[src/rtl/configurable_lut.sv]
// Field-configurable K-input LUT with a serial, double-buffered config chain.
// A shadow register collects the bits and commits them to the active table only on a load of exactly the right length.
module configurable_lut #(
  parameter int INPUTS   = 4,
  parameter int WIDTH    = 1 << INPUTS,
  parameter int CFG_BITS = WIDTH + 1,
  parameter int CNT_W    = $clog2(CFG_BITS + 2)
) (
  input  logic              clk,
  input  logic              rst_n,
  input  logic              config_en,
  input  logic              config_in,
  output logic              config_out,
  output logic              config_done,
  output logic              config_error,
  output logic              configured,
  input  logic [INPUTS-1:0] s,
  output logic              z
);

  localparam int              SUB      = WIDTH / 4;
  localparam logic [CNT_W-1:0] CNT_ONE  = CNT_W'(1);
  localparam logic [CNT_W-1:0] CNT_FULL = CNT_W'(CFG_BITS);
  localparam logic [CNT_W-1:0] CNT_SAT  = CNT_W'(CFG_BITS + 1);

  typedef enum logic [1:0] {
    UNCONF = 2'd0,
    LOAD   = 2'd1,
    CONF   = 2'd2
  } state_t;

  state_t              state;
  state_t              state_nxt;
  logic [CFG_BITS-1:0] shadow;
  logic [WIDTH-1:0]    active;
  logic                mode;
  logic [CNT_W-1:0]    count;
  logic                z_q;
  logic                start_load;
  logic                commit_ok;
  logic                commit_bad;
  logic [3:0]          sub_sel;
  logic [3:0]          hot;
  logic                sel;

  // NOTE: sequential state uses non-blocking (<=) so every flop samples pre-edge values.
  always_ff @(posedge clk or negedge rst_n) begin
    if (!rst_n) state <= UNCONF;
    else        state <= state_nxt;
  end

  // NOTE: every always_comb output gets a default first, so no path can infer a latch.
  always_comb begin
    state_nxt  = state;
    start_load = 1'b0;
    commit_ok  = 1'b0;
    commit_bad = 1'b0;
    case (state)
      UNCONF, CONF: begin
        if (config_en) begin
          state_nxt  = LOAD;
          start_load = 1'b1;
        end
      end
      LOAD: begin
        if (!config_en) begin
          if (count == CNT_FULL) begin
            commit_ok = 1'b1;
            state_nxt = CONF;
          end else begin
            // A rejected load falls back to whatever was in use before it.
            commit_bad = 1'b1;
            state_nxt  = configured ? CONF : UNCONF;
          end
        end
      end
      default: state_nxt = UNCONF;
    endcase
  end

  // Pulses during the commit cycle; the new table is live from the next cycle.
  assign config_done = commit_ok;
  assign config_out  = shadow[0];

  // NOTE: the table storage is plain flops with reset, because an unconfigured LUT must read as all zeros.
  always_ff @(posedge clk or negedge rst_n) begin
    if (!rst_n) begin
      shadow       <= '0;
      active       <= '0;
      mode         <= 1'b0;
      count        <= '0;
      config_error <= 1'b0;
      configured   <= 1'b0;
      z_q          <= 1'b0;
    end else begin
      if (config_en) shadow <= {config_in, shadow[CFG_BITS-1:1]};

      if (start_load)
        count <= CNT_ONE;
      else if (state == LOAD && config_en && count != CNT_SAT)
        count <= count + CNT_ONE;

      if (start_load)      config_error <= 1'b0;
      else if (commit_bad) config_error <= 1'b1;

      if (commit_ok) begin
        active     <= shadow[WIDTH-1:0];
        mode       <= shadow[WIDTH];
        configured <= 1'b1;
      end

      z_q <= sel;
    end
  end

  // Lower select bits index within each quarter table; the top two bits choose the quarter.
  generate
    if (INPUTS == 2) begin : g_small
      assign sub_sel = active[3:0];
    end else begin : g_big
      logic [SUB-1:0] sub_tab [4];
      for (genvar k = 0; k < 4; k++) begin : g_sub
        assign sub_tab[k] = active[k*SUB +: SUB];
        assign sub_sel[k] = sub_tab[k][s[INPUTS-3:0]];
      end
    end
  endgenerate

  always_comb begin
    hot = 4'b0000;
    case (s[INPUTS-1:INPUTS-2])
      2'b00: hot = 4'b0001;
      2'b01: hot = 4'b0010;
      2'b10: hot = 4'b0100;
      2'b11: hot = 4'b1000;
    endcase
  end

  assign sel = |(hot & sub_sel);
  assign z   = configured ? (mode ? z_q : sel) : 1'b0;

endmodule

[config.mk]
export PLATFORM = ihp-sg13g2
export DESIGN_NAME = configurable_lut
export DESIGN_NICKNAME = d
export VERILOG_FILES = /design/src/rtl/configurable_lut.sv
export SDC_FILE = /design/constraint.sdc
export NUM_CORES = 1
export LEC_CHECK = 0
export BUFFER_PORTS_ARGS = -buffer_cell sg13g2_buf_1
export CORE_UTILIZATION = 50
export CTS_BUF_LIST = sg13g2_buf_8
export CTS_CLUSTER_DIAMETER = 50
export DETAILED_ROUTE_END_ITERATION = 10
export PLACE_DENSITY_LB_ADDON = 0.2
export SLEW_MARGIN = 20
export SYNTH_ARGS = -nofsm -noshare
export SYNTH_HDL_FRONTEND = slang
export SYNTH_SLANG_ARGS = --single-unit
[constraint.sdc]
create_clock -name clk -period 1.97 [get_ports clk]
set_input_delay 0.2955 -clock clk [delete_from_list [all_inputs] [get_ports clk]]
set_output_delay 0.2955 -clock clk [all_outputs]
set_load 0.01 [all_outputs]
==> results of run 1 <==
-- state kept, by name, indices dropped and copies added (netlist names) --
| register | cells |
|---|---|
| shadow | 17 |
| active | 16 |
| count | 5 |
| state | 2 |
| config_error | 1 |
| configured | 1 |
| mode | 1 |
| z_q | 1 |
-- final timing paths --
kind / start / endpoint
max: count[2]$_DFFE_PN0P_ / config_done
min: config_error$_DFFE_PN0P_ / config_error$_DFFE_PN0P_
max reg2reg: count[2]$_DFFE_PN0P_ / active[8]$_DFFE_PN0P_
min reg2reg: config_error$_DFFE_PN0P_ / config_error$_DFFE_PN0P_
max in group asynchronous: rst_n / count[1]$_DFFE_PN0P_
min in group asynchronous: rst_n / shadow[8]$_DFFE_PN0P_
-- final cells by class --
type | count | share of cell area (%)
Multi-Input combinational cell | 77 | 31.9
Inverter | 7 | 0.987
Sequential cell | 44 | 55.8
Clock buffer | 9 | 5.50
Timing Repair Buffer | 28 | 5.26
Clock inverter | 4 | 0.564
-- worst max-delay path, cell delays in order, from the launching register on --
cell	delay, ns
dfrbpq_1	0.22
nor2_2	0.08
nand4_1	0.21
nor4_2	0.31
buf_1	0.19
-- report_power, final --
| part | total (mW) | switching (mW) | internal [mW] |
|---|---|---|---|
| logic | 0.211 | 0.0727 | 0.138 |
| registers | 1.56 | 0.0967 | 1.46 |
| clock network | 0.568 | 0.226 | 0.342 |
| total | 2.34 | 0.396 | 1.94 |
-- layer usage --
layer | track usage, % | vias to the layer above | share of wire (%)
Metal1 | - | 592 | -
Metal2 | 12.1 | 481 | 55
Metal3 | 8.16 | 4 | 45
Metal4 | 0 | 0 | 0.22
Metal5 | 0 | - | 0
-- synthesized netlist by cell type, drive strengths merged --
library cell | n | share of area (%)
dfrbpq | 44 | 61
mux2 | 37 | 20
buf | 7 | 3.0
inv | 7 | 1.1
a21oi | 6 | 1.5
mux4 | 5 | 5.4
nor2 | 4 | 0.92
nor2b | 4 | 1.0
o21ai | 4 | 1.0
a21o | 3 | 1.1
nand2 | 3 | 0.62
a22oi | 2 | 0.61
nand2b | 2 | 0.51
nand4 | 2 | 0.62
nand3 | 1 | 0.26
nand3b | 1 | 0.36
nor4 | 1 | 0.62
or2 | 1 | 0.31
or4 | 1 | 0.41
-- cell families (layout without fill, tap and decap cells) --
kind of cell / Yosys count / count (layout) / synth area share, %
buf+inv: 14 / 48 / 4.11
flops: 44 / 44 / 61.0
compound gates: 15 / 15 / 4.26
simple gates: 20 / 20 / 5.65
mux: 42 / 42 / 24.9
-- stage by stage --
step	area [µm²]	hold WS, ns	power [mW]	instances
finish	3860	0.304	2.34	169
global route	3860	0.313	2.43	169
CTS	3860	0.309	2.35	169
detailed placement	3630	0.299	1.78	156
global placement	3630	0.295	1.78	156
floorplan	3530	0.298	1.71	135
==> run_results.csv, run 1 <==
group,metric,value,unit
cts,cts_tree,"done",
setup_path,startpoint_type,"flop",
finish,multi_input_area,1230,µm²
die,die_area,14200,µm²
finish,nets,175,
global_route,grt_pass1_vias,1176,
die,die_y,119,µm
finish,final_cell_mix,"dfrbpq_1, buf_1, mux2_1, inv_1, mux2_2",
finish,final-seq-area,2160,µm²
finish,post-route-util,58.2,%
sta,relSlewSlack,86.6,%
global_route,grt_max_degree,9,
yosys,syn_nets,143,
yosys,netlist_area,3530,µm²
setup_path,rr_worst_depth,5,
routing,dr_wl_metal4,10,µm
placed_design,port_buffers,12,
global_route,grt_pass1_wl,7470,µm
setup_path,path_class,"reg2out",
finish,antenna_cells,0,
sta,clock.fmax,674,MHz
sta,finalWorstSetupSlack,0.486,ns
setup_path,crit_arrival,1.19,ns
sta,final_max_slew_viol_count,0,
die,die_x,119,µm
placed_design,dp_hpwl,3380,µm
pwr,ir_drop,6050,µV
routing,drc,0,
sta,drv_fanout,0,
sta,hold_viol,0,
routing,drt-total-wl,4500,µm
cts,clock_latency,0.17,ns
yosys,postSynthAreaPerCell,26.2,µm²
cts,cts.path.max_buffers,2,
routing,drt_first_pass_iters,4,
routing,vias_per_cell,6.37,
cts,htree_levels,3,
routing,drtAntennaViolNets,0,
cts,cts_setup_buffers,0,
die,start_util,53.3,%
run_status,status,"complete, no violations",
routing,wire_per_inst,26.6,µm
cts,root_buffer,"buf_8",
die,ios,13,
routing,metal2_length,2470,µm
hold_path,worstHoldPathType,"reg2reg",
yosys,synthCells,135,
global_route,antenna_found_initial,0,
finish,final.fill_count,328,
job,cap_violations,0,
sta,fin_skew,0.00335,ns
pwr,p_leak,197,nW
yosys,synthDistinctLibCells,24,
cts,clk_pin_slew_worst_paths,0.03,ns
finish,area_growth,9.35,%
setup_path,critPathRequiredTime,1.67,ns
yosys,ys_ff_latch,44,
pwr,powerDensity,606,nW/µm²
finish,layout-drive-gt1-share,13.0,%
yosys,ys_warn_count,1,
setup_path,r2r_slack,0.52,ns
setup_path,cp_max_fo,7,
routing,drt_iter0_drc,44,
die,coreArea,6630,µm²
sta,period_share,75.3,%
sta,final.min_clock_period,1.48,ns
setup_path,end_kind,"primary output",
placed_design,place_ws,0.524,ns
yosys,yosysSeqAreaShare,61.0,%
routing,vias,1077,
cts,cts_buffers,9,
hold_path,hold_depth,2,
cts,cts_hold_buf,0,
die,tap_cells,0,
cts,cts.sinks,44,
routing,metal3_length,2020,µm
sta,worstMarginPinSlew,0.336,ns
sta,finalSetupViolations,0,
finish,final_common_cell,"dfrbpq_1",
sta,rsz0062_at_grt,"false",
placed_design,place.gp.congestion,0.448,
sta,tns,0,ns
cts,cts_resized,0,
global_route,grt_usage,4.95,%
global_route,grt-ovfl-total,0,
die,placementRows,21,
(Power assumes the default switching activity.)
==> inputs of run 2 (changes only) <==
Clock period 1.97 ns to 1.2 ns, I/O delays scaled along.
==> run 2 against run 1 <==
Compared with the run above:
- final cell count rose by 6.5%
- clock power is 62% higher
- via count increased by 2.4%
- critical path type is now reg2reg
- highest routed layer unchanged
==> run_results.csv, run 2 (same netlist as run 1, synthesis figures left out) <==
group,metric,value,unit
run_status,status,"complete, no violations",
setup_path,path_delay_family,"simple AND/OR/NAND/NOR gates",
hold_path,worstHoldPathType,"in2reg",
sta,period_share,97.0,%
setup_path,path_buf_inv,2,
setup_path,cp_max_fo,7,
pwr,ir_drop,6200,µV
cts,cts.path.max_buffers,2,
cts,clock_latency,0.17,ns
sta,final_max_slew_viol_count,0,
finish,final_common_cell,"dfrbpq_1",
setup_path,cp_slowest_cell,"dfrbpq_2",
global_route,grt_usage,5.18,%
job,cap_violations,0,
setup_path,critPathRequiredTime,1.25,ns
finish,area_growth,14.7,%
sta,worstMarginPinSlew,0.225,ns
die,placementRows,21,
routing,wire_per_inst,26.6,µm
finish,reg.largest.list,"shadow: 17 flops, active: 16 flops, count: 5 flops",
global_route,grt-ovfl-total,0,
routing,drtAntennaViolNets,0,
sta,fin_skew,0.00309,ns
die,die_y,119,µm
global_route,grt_max_degree,9,
cts,root_buffer,"buf_8",
setup_path,slowest_delay,0.20,ns
cts,cts_tree,"done",
sta,rsz0062_at_grt,"true",
die,die_x,119,µm
cts,htree_levels,3,
die,coreArea,6630,µm²
finish,antenna_cells,0,
global_route,antenna_found_initial,0,
placed_design,port_buffers,12,
sta,tns,0,ns
setup_path,end_kind,"flop",
setup_path,path_cells,"nor2_2, nand4_1, nor4_2, buf_8, buf_4, mux2_2",
global_route,grt_pass1_wl,7780,µm
sta,drv_fanout,0,
setup_path,path_class,"reg2reg",
placed_design,numPlacedInstances,159,
setup_path,startpoint,"count[3]$_DFFE_PN0P_",
placed_design,dp_hpwl,3580,µm
cts,cts_buffers,9,
cts,clk_pin_slew_worst_paths,0.03,ns
routing,vias,1103,
finish,stdcell_count,180,
finish,largest_reg_flops,17,
sta,clock.fmax,859,MHz
die,start_util,53.3,%
setup_path,r2r_start,"count[3]$_DFFE_PN0P_",
finish,regMostFlops,"shadow",
pwr,powerDensity,956,nW/µm²
pwr,p_leak,191,nW
setup_path,rr_worst_depth,6,
die,die_area,14200,µm²
routing,drc,0,
setup_path,cp.depth,6,
sta,finalSetupViolations,0,
routing,drt_iter0_drc,32,
setup_path,startpoint_type,"flop",
routing,vias_per_cell,6.13,
placed_design,place.gp.congestion,0.449,
pwr,power.total,3.87,mW
setup_path,r2r_slack,0.04,ns
setup_path,reg2reg_to,"active[3]$_DFFE_PN0P_",
global_route,grt_pass1_vias,1182,
routing,drt-total-wl,4790,µm
setup_path,worstSetupEndpoint,"active[3]$_DFFE_PN0P_",
routing,drt_first_pass_iters,4,
sta,relSlewSlack,91.0,%
cts,cts.sinks,44,
die,tap_cells,0,
die,ios,13,
finish,nets,186,
finish,final_cell_mix,"dfrbpq_1, buf_1, mux2_1, buf_8, inv_1",
finish,layout-drive-gt1-share,21.1,%
sta,hold_viol,0,
sta,final.min_clock_period,1.16,ns
setup_path,crit_arrival,1.22,ns
-- run 2: area by class of cell --
cell class / instances / area (µm²)
multi-input cells: 77 / 1240
clock inverters: 4 / 21.8
clock buffers: 9 / 212
flip-flops and latches: 44 / 2160
repair buffers: 39 / 379
fillers: 315 / 2580
inverters: 7 / 38.1
-- run 2: metrics by stage --
| step | utilization, % | hold slack [ns] | area, µm² | setup slack [ns] |
|---|---|---|---|---|
| after floorplan | - | 0.277 | 3530 | 0.129 |
| after global placement | 55.4 | 0.288 | 3670 | -0.00193 |
| after detailed placement | 55.4 | 0.297 | 3670 | -0.0207 |
| after CTS | 60.1 | 0.194 | 3980 | -0.00834 |
| after global routing | 61.1 | 0.201 | 4050 | -0.0468 |
| final | 61.1 | 0.200 | 4050 | 0.0355 |
-- run 2: what timing repair did --
action | 4_1_cts | 5_1_grt
hold buffers | 0 | 0
setup buffers | 3 | 5
gates resized for setup | 9 | 8
pin swaps | 2 | 3
setup endpoints to repair | 2 | 20
endpoints found under the hold margin | 0 | 0
-- run 2: worst min-delay path by stage --
stage                             start                       end  slack [ns]  cells after the start
6_report                      config_in    shadow[16]$_DFFE_PN0P_        0.20                      2
5_1_grt                       config_in    shadow[16]$_DFFE_PN0P_        0.20                      2
4_1_cts                       config_in    shadow[16]$_DFFE_PN0P_        0.19                      2
3_5_place_dp   config_error$_DFFE_PN0P_  config_error$_DFFE_PN0P_        0.30                      2
3_3_place_gp   config_error$_DFFE_PN0P_  config_error$_DFFE_PN0P_        0.29                      2
2_1_floorplan                     rst_n     active[0]$_DFFE_PN0P_        0.28                      0
-- run 2: routing by layer --
| metal | part of all wire, % | GRT usage [%] | vias up | routed length, µm |
|---|---|---|---|---|
| Metal5 | 0 | 0 | - | 0 |
| Metal4 | 0.65 | 0 | 0 | 31 |
| Metal3 | 43 | 8.06 | 10 | 2060 |
| Metal2 | 56 | 13.3 | 485 | 2700 |
| Metal1 | - | - | 608 | - |
-- run 2: power breakdown --
part / total [mW] / switching, mW / internal, mW
Sequential: 2.56 / 0.151 / 2.41
Clock: 0.921 / 0.361 / 0.560
Combinational: 0.393 / 0.142 / 0.252
